**src/rtl/and_gate_tester_if.sv**
```systemverilog
// Signal bundle between the AND-gate self-test sequencer and its environment.
// The master side is the sequencer; the slave side is the gate plus the controller that starts runs.
interface and_gate_tester_if;
  logic       start;
  logic       A;
  logic       B;
  logic       outAND;
  logic       busy;
  logic       done;
  logic       pass;
  logic [3:0] fail_vec;
  logic [1:0] vec_idx;

  modport master (
    input  start, outAND,
    output A, B, busy, done, pass, fail_vec, vec_idx
  );

  modport slave (
    output start, outAND,
    input  A, B, busy, done, pass, fail_vec, vec_idx
  );
endinterface

```
**src/rtl/and_gate_tester.sv**
```systemverilog
// Built-in self-test sequencer for a two-input AND gate: walks A/B through 00,01,10,11,
// samples outAND after SETTLE_CYCLES and reports per-vector mismatches plus overall pass.
module and_gate_tester #(
  parameter int SETTLE_CYCLES = 4
) (
  input logic            clk,
  input logic            rst_n,
  and_gate_tester_if.master bus
);

  typedef enum logic [1:0] {IDLE, SETTLE, SAMPLE} state_t;

  localparam logic [7:0] SETTLE_LOAD = 8'(SETTLE_CYCLES - 1);

  state_t     state;
  state_t     state_next;
  logic [7:0] cnt;
  logic [1:0] vec_idx;
  logic [1:0] vec_next;
  logic       drive_a;
  logic       drive_b;
  logic       done_r;
  logic       pass_r;
  logic [3:0] fail_vec;
  logic [3:0] fail_next;
  logic       miss;
  logic       busy;

  always_ff @(posedge clk) begin
    if (!rst_n) state <= IDLE;
    else        state <= state_next;
  end

  always_comb begin
    state_next = state;
    case (state)
      IDLE:    if (bus.start) state_next = SETTLE;
      SETTLE:  if (cnt == 8'd0) state_next = SAMPLE;
      SAMPLE:  state_next = (vec_idx == 2'd3) ? IDLE : SETTLE;
      default: state_next = IDLE;
    endcase
  end

  always_comb begin
    busy      = (state != IDLE);
    miss      = (bus.outAND != (drive_a & drive_b));
    vec_next  = vec_idx + 2'd1;
    fail_next = fail_vec;
    fail_next[vec_idx] = miss;
  end

  // Datapath follows the FSM; the final pass verdict includes the bit written on the last sample.
  always_ff @(posedge clk) begin
    if (!rst_n) begin
      cnt      <= 8'd0;
      vec_idx  <= 2'd0;
      drive_a  <= 1'b0;
      drive_b  <= 1'b0;
      done_r   <= 1'b0;
      pass_r   <= 1'b0;
      fail_vec <= 4'd0;
    end else begin
      done_r <= 1'b0;
      case (state)
        IDLE: begin
          if (bus.start) begin
            vec_idx  <= 2'd0;
            drive_a  <= 1'b0;
            drive_b  <= 1'b0;
            cnt      <= SETTLE_LOAD;
            fail_vec <= 4'd0;
            pass_r   <= 1'b0;
          end
        end
        SETTLE: begin
          if (cnt != 8'd0) cnt <= cnt - 8'd1;
        end
        SAMPLE: begin
          fail_vec <= fail_next;
          if (vec_idx != 2'd3) begin
            vec_idx <= vec_next;
            drive_a <= vec_next[1];
            drive_b <= vec_next[0];
            cnt     <= SETTLE_LOAD;
          end else begin
            done_r  <= 1'b1;
            pass_r  <= ~|fail_next;
            drive_a <= 1'b0;
            drive_b <= 1'b0;
            vec_idx <= 2'd0;
          end
        end
        default: ;
      endcase
    end
  end

  assign bus.A        = drive_a;
  assign bus.B        = drive_b;
  assign bus.busy     = busy;
  assign bus.done     = done_r;
  assign bus.pass     = pass_r;
  assign bus.fail_vec = fail_vec;
  assign bus.vec_idx  = vec_idx;

endmodule
```
**src/flat_wrapper.sv**
```systemverilog
// flat-port wrapper written by rule: the top's interface ports become plain ports
module and_gate_tester_flat 
#(
  parameter int SETTLE_CYCLES = 4
)
  (clk, rst_n, bus_start, bus_outAND, bus_A, bus_B, bus_busy, bus_done, bus_pass, bus_fail_vec, bus_vec_idx);
  and_gate_tester_if bus_i ();
  input logic clk;
  input logic rst_n;
  input wire logic [$bits(bus_i.start)-1:0] bus_start;
  input wire logic [$bits(bus_i.outAND)-1:0] bus_outAND;
  output wire logic [$bits(bus_i.A)-1:0] bus_A;
  output wire logic [$bits(bus_i.B)-1:0] bus_B;
  output wire logic [$bits(bus_i.busy)-1:0] bus_busy;
  output wire logic [$bits(bus_i.done)-1:0] bus_done;
  output wire logic [$bits(bus_i.pass)-1:0] bus_pass;
  output wire logic [$bits(bus_i.fail_vec)-1:0] bus_fail_vec;
  output wire logic [$bits(bus_i.vec_idx)-1:0] bus_vec_idx;
  assign bus_i.start = bus_start;
  assign bus_i.outAND = bus_outAND;
  assign bus_A = bus_i.A;
  assign bus_B = bus_i.B;
  assign bus_busy = bus_i.busy;
  assign bus_done = bus_i.done;
  assign bus_pass = bus_i.pass;
  assign bus_fail_vec = bus_i.fail_vec;
  assign bus_vec_idx = bus_i.vec_idx;
  and_gate_tester #(.SETTLE_CYCLES(SETTLE_CYCLES)) u_core (.clk(clk), .rst_n(rst_n), .bus(bus_i));
endmodule
```
**config.mk**
```make
export PLATFORM = asap7
export DESIGN_NAME = and_gate_tester_flat
export DESIGN_NICKNAME = d
export VERILOG_FILES = /design/src/rtl/and_gate_tester_if.sv /design/src/rtl/and_gate_tester.sv /design/src/flat_wrapper.sv
export SDC_FILE = /design/constraint.sdc
export NUM_CORES = 1
export LEC_CHECK = 0
export BUFFER_PORTS_ARGS = -buffer_cell BUFx2_ASAP7_75t_R
export CAP_MARGIN = 20
export CORE_MARGIN = 1
export CORE_UTILIZATION = 57
export CORNER = BC
export CTS_CLUSTER_SIZE = 25
export DETAILED_ROUTE_END_ITERATION = 10
export GPL_ROUTABILITY_DRIVEN = 0
export MAX_ROUTING_LAYER = M5
export PLACE_DENSITY = 0.86
export SLEW_MARGIN = 30
export SYNTH_ARGS = -nofsm -noshare
export SYNTH_HDL_FRONTEND = slang
export SYNTH_SLANG_ARGS = --single-unit
```
**constraint.sdc**
```tcl
# times in ps, capacitances in fF
create_clock -name clk -period 220 [get_ports clk]
set_clock_uncertainty 5 [all_clocks]
set_input_delay 22 -clock clk [delete_from_list [all_inputs] [get_ports clk]]
set_output_delay 22 -clock clk [all_outputs]
set_load 1 [all_outputs]
```
**asap7_excerpts/config.mk**
```make
# Excerpt of asap7/config.mk
# A value set with ?= is a default, which the design's own settings replace.
export DONT_USE_CELLS          = *x1p*_ASAP7* *xp*_ASAP7*
export DONT_USE_CELLS          += SDF* ICG*
export MIN_ROUTING_LAYER       ?= M2
export MIN_CLK_ROUTING_LAYER   ?= M4
export MAX_ROUTING_LAYER       ?= M7
```
**asap7_excerpts/tech.lef**
```lef
# Excerpt of asap7/lef/asap7_tech_1x_201209.lef
LAYER M2
  TYPE ROUTING ;
  DIRECTION HORIZONTAL ;
  WIDTH 0.018 ;
  PITCH 0.045 0.036 ;
END M2
LAYER M3
  TYPE ROUTING ;
  DIRECTION VERTICAL ;
  PITCH 0.036 ;
  WIDTH 0.018 ;
END M3
LAYER M4
  TYPE ROUTING ;
  DIRECTION HORIZONTAL ;
  PITCH 0.048 ;
  WIDTH 0.024 ;
END M4
LAYER M5
  TYPE ROUTING ;
  DIRECTION VERTICAL ;
  PITCH 0.048 ;
  WIDTH 0.024 ;
END M5
LAYER M6
  TYPE ROUTING ;
  DIRECTION HORIZONTAL ;
  PITCH 0.064 ;
  WIDTH 0.032 ;
END M6
LAYER M7
  TYPE ROUTING ;
  DIRECTION VERTICAL ;
  PITCH 0.064 ;
  WIDTH 0.032 ;
  TYPE ROUTING ;
  DIRECTION VERTICAL ;
END M7
# Excerpt of asap7/lef/asap7sc7p5t_28_R_1x_220121a.lef
SITE asap7sc7p5t
  CLASS CORE ;
  SIZE 0.054 BY 0.270 ;
END asap7sc7p5t
```
**asap7_excerpts/setRC.tcl**
```tcl
# Excerpt of asap7/setRC.tcl
# kohm/um and fF/um, for estimates until the routed wires are extracted.
set_layer_rc -layer M2 -resistance 4.62311E-02 -capacitance 1.84542E-01
set_layer_rc -layer M3 -resistance 3.63251E-02 -capacitance 1.53955E-01
set_layer_rc -layer M4 -resistance 2.03083E-02 -capacitance 1.89434E-01
set_layer_rc -layer M5 -resistance 1.93005E-02 -capacitance 1.71593E-01
set_layer_rc -layer M6 -resistance 1.18619E-02 -capacitance 1.76146E-01
set_layer_rc -layer M7 -resistance 1.25311E-02 -capacitance 1.47030E-01
set_wire_rc -signal -resistance 3.23151E-02 -capacitance 1.73323E-01
set_wire_rc -clock -resistance 5.13971E-02 -capacitance 1.44549E-01
```
**asap7_excerpts/cells.lib**
```liberty
/* Parts of the Liberty data used for synthesis and timing (excerpt, values as in the source). It
   holds, for a selection of cell families, the type with the most instances after synthesis (run
   1). Some cells of the worst setup path after synthesis (run 1) are included. Delay tables are
   given for some arcs of that path, cut to the rows and columns near its slews and loads. Of an
   arc's conditions, only those that set its delay on the path are kept. Further tables are
   examples, with their first few index points only. Units and nominal conditions, the same in each
   file, are given once. Everything else is left out. */
/* asap7/lib/NLDM/asap7sc7p5t_AO_RVT_FF_nldm_211120.lib.gz */
library (asap7sc7p5t_AO_RVT_FF_nldm_211120) {
  delay_model : table_lookup;
  capacitive_load_unit (1,ff);
  leakage_power_unit : "1pW";
  time_unit : "1ps";
  voltage_unit : "1V";
  input_threshold_pct_fall : 50;
  input_threshold_pct_rise : 50;
  nom_temperature : 0;
  nom_voltage : 0.77;
  output_threshold_pct_fall : 50;
  output_threshold_pct_rise : 50;
  slew_lower_threshold_pct_fall : 10;
  slew_lower_threshold_pct_rise : 10;
  slew_upper_threshold_pct_fall : 90;
  slew_upper_threshold_pct_rise : 90;
  operating_conditions (PVT_0P77V_0C) {
    process : 1;
    temperature : 0;
    voltage : 0.77;
  }
  lu_table_template (delay_template_7x7_x1) {
    variable_1 : input_net_transition;
    variable_2 : total_output_net_capacitance;
  }
  cell (AO21x1_ASAP7_75t_R) {
    area : 0.08748;
    leakage_power () {
      value : 82.0151;
    }
    pin (Y) {
      direction : output;
      function : "(A1 * A2) + (B)";
      max_capacitance : 46.08;
    }
    pin (A1) {
      direction : input;
      capacitance : 0.620008;
    }
    pin (A2) {
      direction : input;
      capacitance : 0.634173;
    }
    pin (B) {
      direction : input;
      capacitance : 0.634463;
    }
  }
  cell (AO221x2_ASAP7_75t_R) {
    area : 0.16038;
    pin (Y) {
      direction : output;
      function : "(A1 * A2) + (B1 * B2) + (C)";
      max_capacitance : 92.16;
      timing () {
        related_pin : "C";
        timing_sense : positive_unate;
        timing_type : combinational;
        when : "(A1 * !A2 * B1 * !B2)";
        cell_fall (delay_template_7x7_x1) {
          index_1 ("5, 10");
          index_2 ("1.44, 2.88");
          values ( \
            "25.6064, 28.5583", \
            "26.7387, 29.6882" \
          );
        }
      }
    }
    pin (A1) {
      direction : input;
      capacitance : 0.523944;
    }
    pin (A2) {
      direction : input;
      capacitance : 0.489429;
    }
    pin (B1) {
      direction : input;
      capacitance : 0.570629;
    }
    pin (B2) {
      direction : input;
      capacitance : 0.537131;
    }
    pin (C) {
      direction : input;
      capacitance : 0.533998;
    }
  }
  cell (AOI211x1_ASAP7_75t_R) {
    area : 0.17496;
    pin (Y) {
      direction : output;
      function : "(!A1 * !B * !C) + (!A2 * !B * !C)";
      max_capacitance : 46.08;
      timing () {
        related_pin : "A2";
        timing_sense : negative_unate;
        timing_type : combinational;
        cell_fall (delay_template_7x7_x1) {
          index_1 ("10, 20");
          index_2 ("2.88, 5.76");
          values ( \
            "21.8739, 33.5663", \
            "24.9554, 36.5249" \
          );
        }
      }
    }
    pin (A1) {
      direction : input;
      capacitance : 0.91577;
    }
    pin (A2) {
      direction : input;
      capacitance : 0.997;
    }
    pin (B) {
      direction : input;
      capacitance : 0.975073;
    }
    pin (C) {
      direction : input;
      capacitance : 1.05968;
    }
  }
}
/* asap7/lib/NLDM/asap7sc7p5t_INVBUF_RVT_FF_nldm_220122.lib.gz */
library (asap7sc7p5t_INVBUF_RVT_FF_nldm_211120) {
  power_lut_template (power_template_7x7_x1) {
    variable_1 : input_transition_time;
    variable_2 : total_output_net_capacitance;
  }
  cell (INVx1_ASAP7_75t_R) {
    area : 0.04374;
    leakage_power () {
      value : 32.6162;
    }
    pin (Y) {
      direction : output;
      function : "!A";
      max_capacitance : 46.08;
      internal_power () {
        related_pin : "A";
        rise_power (power_template_7x7_x1) {
          index_1 ("5, 10, 20");
          index_2 ("0.72, 1.44, 2.88");
          values ( \
            "0.156114, 0.160783, 0.164614", \
            "0.150311, 0.153121, 0.155965", \
            "0.152338, 0.153436, 0.154352" \
          );
        }
      }
    }
    pin (A) {
      direction : input;
      capacitance : 0.683716;
    }
  }
}
/* asap7/lib/NLDM/asap7sc7p5t_OA_RVT_FF_nldm_211120.lib.gz */
library (asap7sc7p5t_OA_RVT_FF_nldm_211120) {
  lu_table_template (delay_template_7x7_x1) {
    variable_1 : input_net_transition;
    variable_2 : total_output_net_capacitance;
  }
  cell (OA211x2_ASAP7_75t_R) {
    area : 0.11664;
    pin (Y) {
      direction : output;
      function : "(A1 * B * C) + (A2 * B * C)";
      max_capacitance : 92.16;
      timing () {
        related_pin : "B";
        timing_sense : positive_unate;
        timing_type : combinational;
        when : "(A1 * A2 * C)";
        cell_fall (delay_template_7x7_x1) {
          index_1 ("20, 40, 80, 160");
          index_2 ("1.44, 2.88");
          values ( \
            "30.2822, 33.1619", \
            "37.2423, 40.0897", \
            "48.6831, 51.7503", \
            "65.2794, 68.6959" \
          );
        }
      }
    }
    pin (A1) {
      direction : input;
      capacitance : 0.541166;
    }
    pin (A2) {
      direction : input;
      capacitance : 0.570419;
    }
    pin (B) {
      direction : input;
      capacitance : 0.437017;
    }
    pin (C) {
      direction : input;
      capacitance : 0.447261;
    }
  }
}
/* asap7/lib/NLDM/asap7sc7p5t_SIMPLE_RVT_FF_nldm_211120.lib.gz */
library (asap7sc7p5t_SIMPLE_RVT_FF_nldm_250407) {
  lu_table_template (delay_template_7x7) {
    variable_1 : input_net_transition;
    variable_2 : total_output_net_capacitance;
  }
  cell (AND2x2_ASAP7_75t_R) {
    area : 0.08748;
    cell_leakage_power : 91.3895;
    leakage_power () {
      value : 91.3895;
    }
    pin (Y) {
      direction : output;
      function : "(A * B)";
      max_capacitance : 92.16;
    }
    pin (A) {
      direction : input;
      capacitance : 0.565527;
    }
    pin (B) {
      direction : input;
      capacitance : 0.577011;
    }
  }
  cell (AND5x2_ASAP7_75t_R) {
    area : 0.2916;
    pin (Y) {
      direction : output;
      function : "(A * B * C * D * E)";
      max_capacitance : 368.64;
      timing () {
        related_pin : "C";
        timing_sense : positive_unate;
        timing_type : combinational;
        cell_rise (delay_template_7x7) {
          index_1 ("20, 40, 80");
          index_2 ("5.76, 11.52, 23.04");
          values ( \
            "37.1542, 46.2272, 62.4061", \
            "39.9839, 49.1504, 65.3642", \
            "43.9244, 53.265, 69.7512" \
          );
        }
      }
    }
    pin (A) {
      direction : input;
      capacitance : 1.08663;
    }
    pin (B) {
      direction : input;
      capacitance : 1.0386;
    }
    pin (C) {
      direction : input;
      capacitance : 1.07039;
    }
    pin (D) {
      direction : input;
      capacitance : 1.03709;
    }
    pin (E) {
      direction : input;
      capacitance : 1.02537;
    }
  }
  cell (NAND2x1_ASAP7_75t_R) {
    area : 0.08748;
    cell_leakage_power : 73.0228;
    leakage_power () {
      value : 73.0228;
    }
    pin (Y) {
      direction : output;
      function : "(!A) + (!B)";
      max_capacitance : 46.08;
    }
    pin (A) {
      direction : input;
      capacitance : 1.07898;
    }
    pin (B) {
      direction : input;
      capacitance : 1.08055;
    }
  }
}
/* asap7/lib/NLDM/asap7sc7p5t_SEQ_RVT_FF_nldm_220123.lib */
library (asap7sc7p5t_SEQ_RVT_FF_nldm_220123) {
  lu_table_template (delay_template_7x7) {
    variable_1 : input_net_transition;
    variable_2 : total_output_net_capacitance;
  }
  power_lut_template (passive_power_template_7x1) {
    variable_1 : input_transition_time;
  }
  cell (DFFHQNx1_ASAP7_75t_R) {
    area : 0.2916;
    leakage_power () {
      value : 150.698;
    }
    pin (QN) {
      direction : output;
      function : "IQN";
      max_capacitance : 46.08;
      timing () {
        related_pin : "CLK";
        timing_sense : non_unate;
        timing_type : rising_edge;
        cell_rise (delay_template_7x7) {
          index_1 ("5, 10");
          index_2 ("2.88, 5.76");
          values ( \
            "42.5329, 51.6495", \
            "44.0722, 53.2093" \
          );
        }
      }
    }
    pin (CLK) {
      direction : input;
      capacitance : 0.52201;
      internal_power () {
        when : "(!D * !QN)";
        fall_power (passive_power_template_7x1) {
          index_1 ("5, 10, 20");
          values ( \
            "0.729938, 0.724046, 0.718802" \
          );
        }
      }
    }
    pin (D) {
      direction : input;
      capacitance : 0.62135;
    }
    ff (IQN,IQNN) {
      clocked_on : "CLK";
      next_state : "!D";
    }
  }
}
```
* Cells and area after synthesis (run 1), for the excerpt's cell types
** Instances and area
- INVx1 :: count 21, total area 0.919 um^2
- DFFHQNx1 :: count 18, total area 5.249 um^2
- AND2x2 :: count 9, total area 0.787 um^2
- AO21x1 :: count 7, total area 0.612 um^2
- NAND2x1 :: count 7, total area 0.612 um^2
- OA211x2 :: count 5, total area 0.583 um^2
- AOI211x1 :: count 2, total area 0.350 um^2
- AO221x2 :: count 2, total area 0.321 um^2
- AND5x2 :: count 1, total area 0.292 um^2
- types not in the excerpt (19) :: count 53, total area 5.599 um^2
- total :: count 125, total area 15.324 um^2

* Worst setup path after synthesis (run 1), arc by arc
No wires, ideal clock.
** Launch
- Path type :: flip-flop to flip-flop
- Launch clock arrival :: 0.0 ps
** Arcs
- DFFHQNx1 :: arc CLK -> QN, transitions rise -> rise, slew at the input 0.0 ps, fanout 6, output load 4.73 fF, arc delay 46.8 ps, arrival at the output 46.8 ps
- AND5x2 :: arc C -> Y, transitions rise -> rise, slew at the input 36.2 ps, fanout 1, output load 0.98 fF, arc delay 31.9 ps, arrival at the output 78.7 ps
- AOI211x1 :: arc A2 -> Y, transitions rise -> fall, slew at the input 11.4 ps, fanout 5, output load 4.06 fF, arc delay 27.1 ps, arrival at the output 105.8 ps
- OA211x2 :: arc B -> Y, transitions fall -> fall, slew at the input 45.7 ps, fanout 1, output load 0.53 fF, arc delay 37.1 ps, arrival at the output 142.8 ps
- AO221x2 :: arc C -> Y, transitions fall -> fall, slew at the input 9.3 ps, fanout 1, output load 0.62 fF, arc delay 24.9 ps, arrival at the output 167.7 ps
** At the end point
- Data arrival time :: 167.7 ps
- Data required time :: 205.7 ps
- Slack :: 38.0 ps

==> results of run 1 <==
==> path summary, 6_finish.rpt <==
| path | depth (start not counted) | slack, ps | end |
|---|---|---|---|
| min reg2reg | 1 | 37 | u_core.state[1]$_SDFFE_PN0P_ |
| max reg2reg | 4 | 36 | u_core.cnt[4]$_SDFFE_PN0P_ |
| min | 3 | 9 | u_core.bus.fail_vec[3]$_SDFFE_PN0P_ |
| max | 4 | 36 | u_core.cnt[4]$_SDFFE_PN0P_ |
==> layout by cell type (no fill, tap or decap), drive strengths merged, types with 6 or more instances in the layout <==
master,count
AND3,6
AND2,9
BUF,21
DFFHQN,18
AND4,9
AO21,7
INV,22
NAND2,7
==> where the power goes <==
part           switching, mW  internal [mW]
Combinational         0.0468         0.0433
Sequential            0.0149          0.136
Clock                 0.0405         0.0295
==> kinds of logic (layout without fill, tap and decap cells) <==
family,after synthesis,after routing,synth area share (%)
simple gates,44,44,28.8
compound gates,34,34,27.0
buf+inv,29,43,9.90
flops,18,18,34.3
==> registers in the layout, summed over array words and instances, names as in the netlist <==
signal               cells
u_core.bus.done          1
u_core.bus.pass          1
u_core.state             2
u_core.bus.vec_idx       2
u_core.cnt               8
u_core.bus.fail_vec      4
==> layout make-up <==
| cell class | instances | area, um^2 |
|---|---|---|
| fill | 134 | 7.48 |
| tap | 36 | 1.05 |
| clock buffer | 4 | 0.335 |
| sequential | 18 | 5.25 |
| timing repair buffer | 17 | 1.28 |
| inverter | 22 | 0.977 |
| multi-input combinational | 78 | 8.56 |
==> stage by stage <==
step	cells	utilization, %	hold slack [ps]	instance area, um^2
after global placement	171	68.7	36.5	17.1
after detailed placement	171	68.7	37.1	17.1
after global routing	175	70.0	9.06	17.5
after floorplan	125	-	19.0	15.3
final	175	70.0	8.69	17.5
after CTS	175	70.0	8.57	17.5
==> synthesized netlist by cell type <==
master    instances
AO32x1            5
AND5x1            1
OAI21x1           2
NAND2x1           7
OA21x2            2
AND2x2            9
BUFx2             5
AO22x1            4
AO33x2            1
AO21x1            7
OR2x2             1
OA221x2           1
AND3x4            1
AOI21x1           3
AND5x2            1
OA211x2           5
NOR2x2            1
AOI211x1          2
BUFx3             2
AND4x1            7
NOR2x1            4
AO221x2           2
DFFHQNx1         18
OR3x1             5
INVx2             1
AND3x1            5
INVx1            21
AND4x2            2
==> per-layer routing <==
| metal | GRT usage (%) | share of wire [%] | up-vias |
|---|---|---|---|
| M3 | 13.9 | 49 | 78 |
| M1 | - | - | 472 |
| M4 | 1.89 | 9.3 | 13 |
| M7 | - | 0 | - |
| M5 | 2.35 | 3.9 | 0 |
| M2 | 15.1 | 37 | 633 |
| M6 | - | 0 | 0 |
==> tightest hold or removal path: cells and delay by family <==
kind	cells	cell delay, ps
buf+inv	2	22
compound gates	1	16
==> metrics, run 1 <==
worst slew pin tran=62.3 ps; CP required=251 ps; register area share after synthesis=34.3%; max incr delay on CP=55 ps; die area=51.6 um^2; RSZ-0062 raised after global routing=false; WP buf/inv=0; syn avg cell area=0.123 um^2; Area Growth Syn to Fin=13.9%; H-tree depth=1; Synth area leader=DFFHQNx1; die height=7.18 um; largest net degree at the start of global routing=19; Post-Syn Area=15.3 um^2; CP Cell Sequence=AND5x2 -> AOI211x1 -> OA211x2 -> AO221x2; vias per cell=6.83; min cycle time layout=184 ps; DRC viols=0; maximum vdd drop=5.82 mV; post-cts sizing count=0; maximum clock path buffer count=2; setup violators final=0; CP Class=flop to flop; area share of the largest cell type after synthesis=34.3%; latest clock arrival within the worst-skew pair=34 ps; post-CTS setup buffer count=0; Startpoint Class=flop; syn nets=129; Synthesis Warnings=1; total number of vias=1196; Initial Util=61.5%; Critical R2R Launch=u_core.cnt[5]$_SDFFE_PN0P_; CP max FO=6; # IOs=15; final global-route overflow total=0; setup_tns=0 ps; die span in x=7.18 um; Worst path top cell family by delay=compound AO/OA/AOI/OAI gates; DRT Wirelength=279 um; power per cell area=17800 mW/mm^2; M2 wire length=102 um; vias in the first global route=1127; n_diodes=0; Post-DP HPWL=208 um; Synth Instances=125; DR pass1 iterations=2; M3 routed WL=138 um; total core area=24.9 um^2; Leak=10.8 nW; Yosys reg bits=18; Root Buffer=BUFx2; Max Fclk=5440 MHz; CP Capture Type=flop; Sink Count=18; pre-CTS setup slack=31.7 ps; top cells by area, synth=DFFHQNx1 34%, INVx1 6.0%, AND2x2 5.1%, AND4x1 4.7%, AO21x1 4.0%; period utilisation layout=83.5%; Pwr Total=0.311 mW; CTS buffer count=3; first-pass GRT wire length=457 um; Layout Nets=144; Port Buf Inserts=14; Final Hold Viols=0; clock-pin slew on the worst setup and hold paths=24 ps; DR WL/cell=1.59 um; antenna-violating nets left=0; CTS Hold Buffers Added=0; row cnt=18; CP arrival=215 ps; start point of the critical path=u_core.cnt[5]$_SDFFE_PN0P_; share of cells above drive strength 1=34.5%; relative slew slack=80.5%; hold_sp=bus_outAND; fin. max-slew vios=0; status=complete, no violations; DRT iter0 DRCs=39; Tightest Hold Check Type=input pin to flop; Global Route Usage Sum=8.92%; M4 wire length=26 um; CP max stage cell=DFFHQNx1; number of distinct library cells after synthesis=28; CTS tree=built; worst setup margin=36.2 ps; max-cap violations=0
No activity file was read; power rests on OpenSTA's default activity.
==> run 2, diff against run 1 <==
Settings changed: ABC_AREA set to 1.
Clock period 220 ps to 190 ps, I/O delays scaled along.
==> metrics, run 2 <==
status=complete, no violations; total number of vias=1061 (-11%); first-pass GRT wire length=453 um (-0.88%); CP max FO=7 (+1); latest clock arrival within the worst-skew pair=33 ps (about the same); Post-Layout Inst Area=18.6 um^2 (+6.5%); Largest Register=u_core.cnt; Synth Instances=133 (+6.4%); # IOs=15 (unchanged); CTS tree=built; sequential power share=42.3% (-6.2 points); CP arrival=196 ps (-19 ps); clock-pin slew on the worst setup and hold paths=23 ps (about the same); Global Route Usage Sum=8.74% (-0.18 points); Placed Area=18.3 um^2 (+6.6%); fin. max-slew vios=0 (unchanged); register area=5.25 um^2 (unchanged); final core occ=68.5% (-1.5 points); power per cell area=22500 mW/mm^2 (+26%); Post-DP HPWL=207 um (-0.58%); CP required=210 ps (-41 ps); DR WL/cell=1.31 um (-18%); Layout Nets=156 (+8.3%); M4 wire length=17 um (-35%); CTS buffer count=3 (unchanged); share of cells above drive strength 1=30.5% (-4.1 points); Post-Syn Area=16.2 um^2 (+5.5%); Yosys reg bits=18 (unchanged); CP Class=flop to flop; relative slew slack=78.0% (-2.6 points); Root Buffer=BUFx2; Startpoint Class=flop; DR pass1 iterations=3 (+1); most frequent cell after synthesis=INVx1; Sink Count=18 (unchanged); syn nets=137 (+6.2%); Initial Util=59.6% (-1.9 points); DRT Wirelength=248 um (-11%); post-cts sizing count=0 (unchanged); M2 wire length=89 um (-13%); Tightest Hold Check Type=input pin to flop; min cycle time layout=176 ps (-7.78 ps); maximum clock path buffer count=2 (unchanged); Max Fclk=5680 MHz (+4.4%); clock share of power=19.3% (-3.2 points); internal power=0.255 mW (+22%); most frequent cells in the layout=21 x INVx1, 18 x DFFHQNx1, 17 x BUFx2, 16 x NAND2x1; Fillers=135 (+0.75%); H-tree depth=1 (unchanged); Port Buf Inserts=14 (unchanged); CP Capture Type=flop; register area share after synthesis=32.5% (-1.8 points); Final Hold Viols=0 (unchanged); Synth area leader=DFFHQNx1; worst slew pin tran=70.5 ps (+8.24 ps); area share of the largest cell type after synthesis=32.5% (-1.8 points); Comb power frac=38.4% (+9.4 points); antenna-violating nets left=0 (unchanged); maximum vdd drop=8.03 mV (+38%); die height=7.33 um (+2.0%); vias in the first global route=1105 (-2.0%); setup violators final=0 (unchanged); max-cap violations=0 (unchanged); DRC viols=0 (unchanged); n_diodes=0 (unchanged); commonest non-fill, non-tap cell in the layout=INVx1; CTS Hold Buffers Added=0 (unchanged); Synth Flop Type=DFFHQNx1; Synthesis Warnings=1 (unchanged); post-CTS setup buffer count=0 (unchanged); row cnt=19 (+1); M3 routed WL=132 um (-4.3%); footprint of the multi-input gates=9.21 um^2 (+7.7%); vias per cell=5.61 (-18%); Area Growth Syn to Fin=15.0%; largest net degree at the start of global routing=13 (-6); Commonest cells post-synth=21 x INVx1, 18 x DFFHQNx1, 16 x NAND2x1; cell total after placement=185 (+8.2%); switching pwr=0.164 mW (+61%); die span in x=7.33 um (+2.0%); die area=53.7 um^2 (+4.0%); Synth async-reset ratio=0% (unchanged); DRT iter0 DRCs=11 (-72%); biggest registers after layout=u_core.cnt: 8 flops, u_core.bus.fail_vec: 4 flops; period utilisation layout=92.6% (+9.1 points); number of distinct library cells after synthesis=24 (-14%); Leak=11.6 nW (+7.3%); final global-route overflow total=0 (unchanged); syn avg cell area=0.122 um^2 (-0.83%); total core area=27.1 um^2 (+8.9%); setup_tns=0 ps (unchanged); max FFs per register=8 (unchanged); fin cells=189 (+8.0%); Fin Hold WS=3.65 ps (-5.04 ps); Switching Share=39.2% (+6.3 points); top cells by area, synth=DFFHQNx1 32%, NAND2x1 8.7%, AOI21x1 7.9%, OAI21x1 7.2%, NAND3x1 6.9%; RSZ-0062 raised after global routing=false
==> run 2: cell count changes in the layout (fill, tap and decap cells not counted), moves of 3 or more <==
cell,before,now
AND2x2,9,2
AND4x1,7,0
AO21x1,7,4
AO22x1,4,0
AO32x1,5,1
AOI21x1,3,11
INVx2,1,4
NAND2x1,7,16
NAND3x1,0,7
NOR2x1,4,11
OA211x2,5,2
OAI21x1,2,10
OR3x1,5,0
==> run 2: power by group through the flow <==
stage	Combinational (mW)	Sequential, mW	Clock (mW)
after global routing	0.168	0.179	0.0861
after global placement	0.159	0.183	0
after detailed placement	0.161	0.183	0
after floorplan	0.145	0.181	0
final	0.161	0.177	0.0807
after CTS	0.162	0.177	0.0818
==> run 2: area by class of cell <==
cell class / instances / share of cell area [%]
multi-input combinational: 84 / 49.6
sequential: 18 / 28.2
timing repair buffer: 19 / 7.84
inverter: 26 / 6.59
tap: 38 / 5.96
clock buffer: 4 / 1.80
==> run 2: cell families after synthesis <==
family                 share of synthesized area, %
AND/OR/NAND/NOR                                34.0
buffers and inverters                          10.6
flip-flops                                     32.5
XOR/XNOR                                      0.992
AO/OA/AOI/OAI                                  22.0
==> run 2: path summary, 6_finish.rpt <==
| kind | endpoint | slack [ps] | from | depth (start not counted) |
|---|---|---|---|---|
| max | u_core.cnt[0]$_SDFFE_PN0P_ | 14 | u_core.cnt[2]$_SDFFE_PN0P_ | 7 |
| min | u_core.cnt[1]$_SDFFE_PN0P_ | 4 | rst_n | 3 |
| max reg2reg | u_core.cnt[0]$_SDFFE_PN0P_ | 14 | u_core.cnt[2]$_SDFFE_PN0P_ | 7 |
| min reg2reg | u_core.cnt[1]$_SDFFE_PN0P_ | 36 | u_core.cnt[1]$_SDFFE_PN0P_ | 1 |
==> run 2: layer usage <==
layer	part of all wire, %	track usage, %	up-vias
M1	-	-	454
M2	36	13.8	553
M3	53	14.1	39
M4	6.9	2.17	15
M5	3.6	2.55	0
M6	0	-	0
M7	0	-	-
==> run 2: critical path: stages, from the launching register on <==
cell,delay [ps]
DFFHQNx1,50
NAND2x2,20
INVx3,8
NAND2x2,11
NOR2x2,12
AOI21x1,32
OAI21x1,17
AOI21x1,11
==> run 2: metrics by stage <==
step	worst slack (ps)	total power [mW]
after floorplan	22.9	0.326
after global placement	18.3	0.342
after detailed placement	14.5	0.345
after CTS	14.9	0.421
after global routing	7.78	0.433
final	14.0	0.419
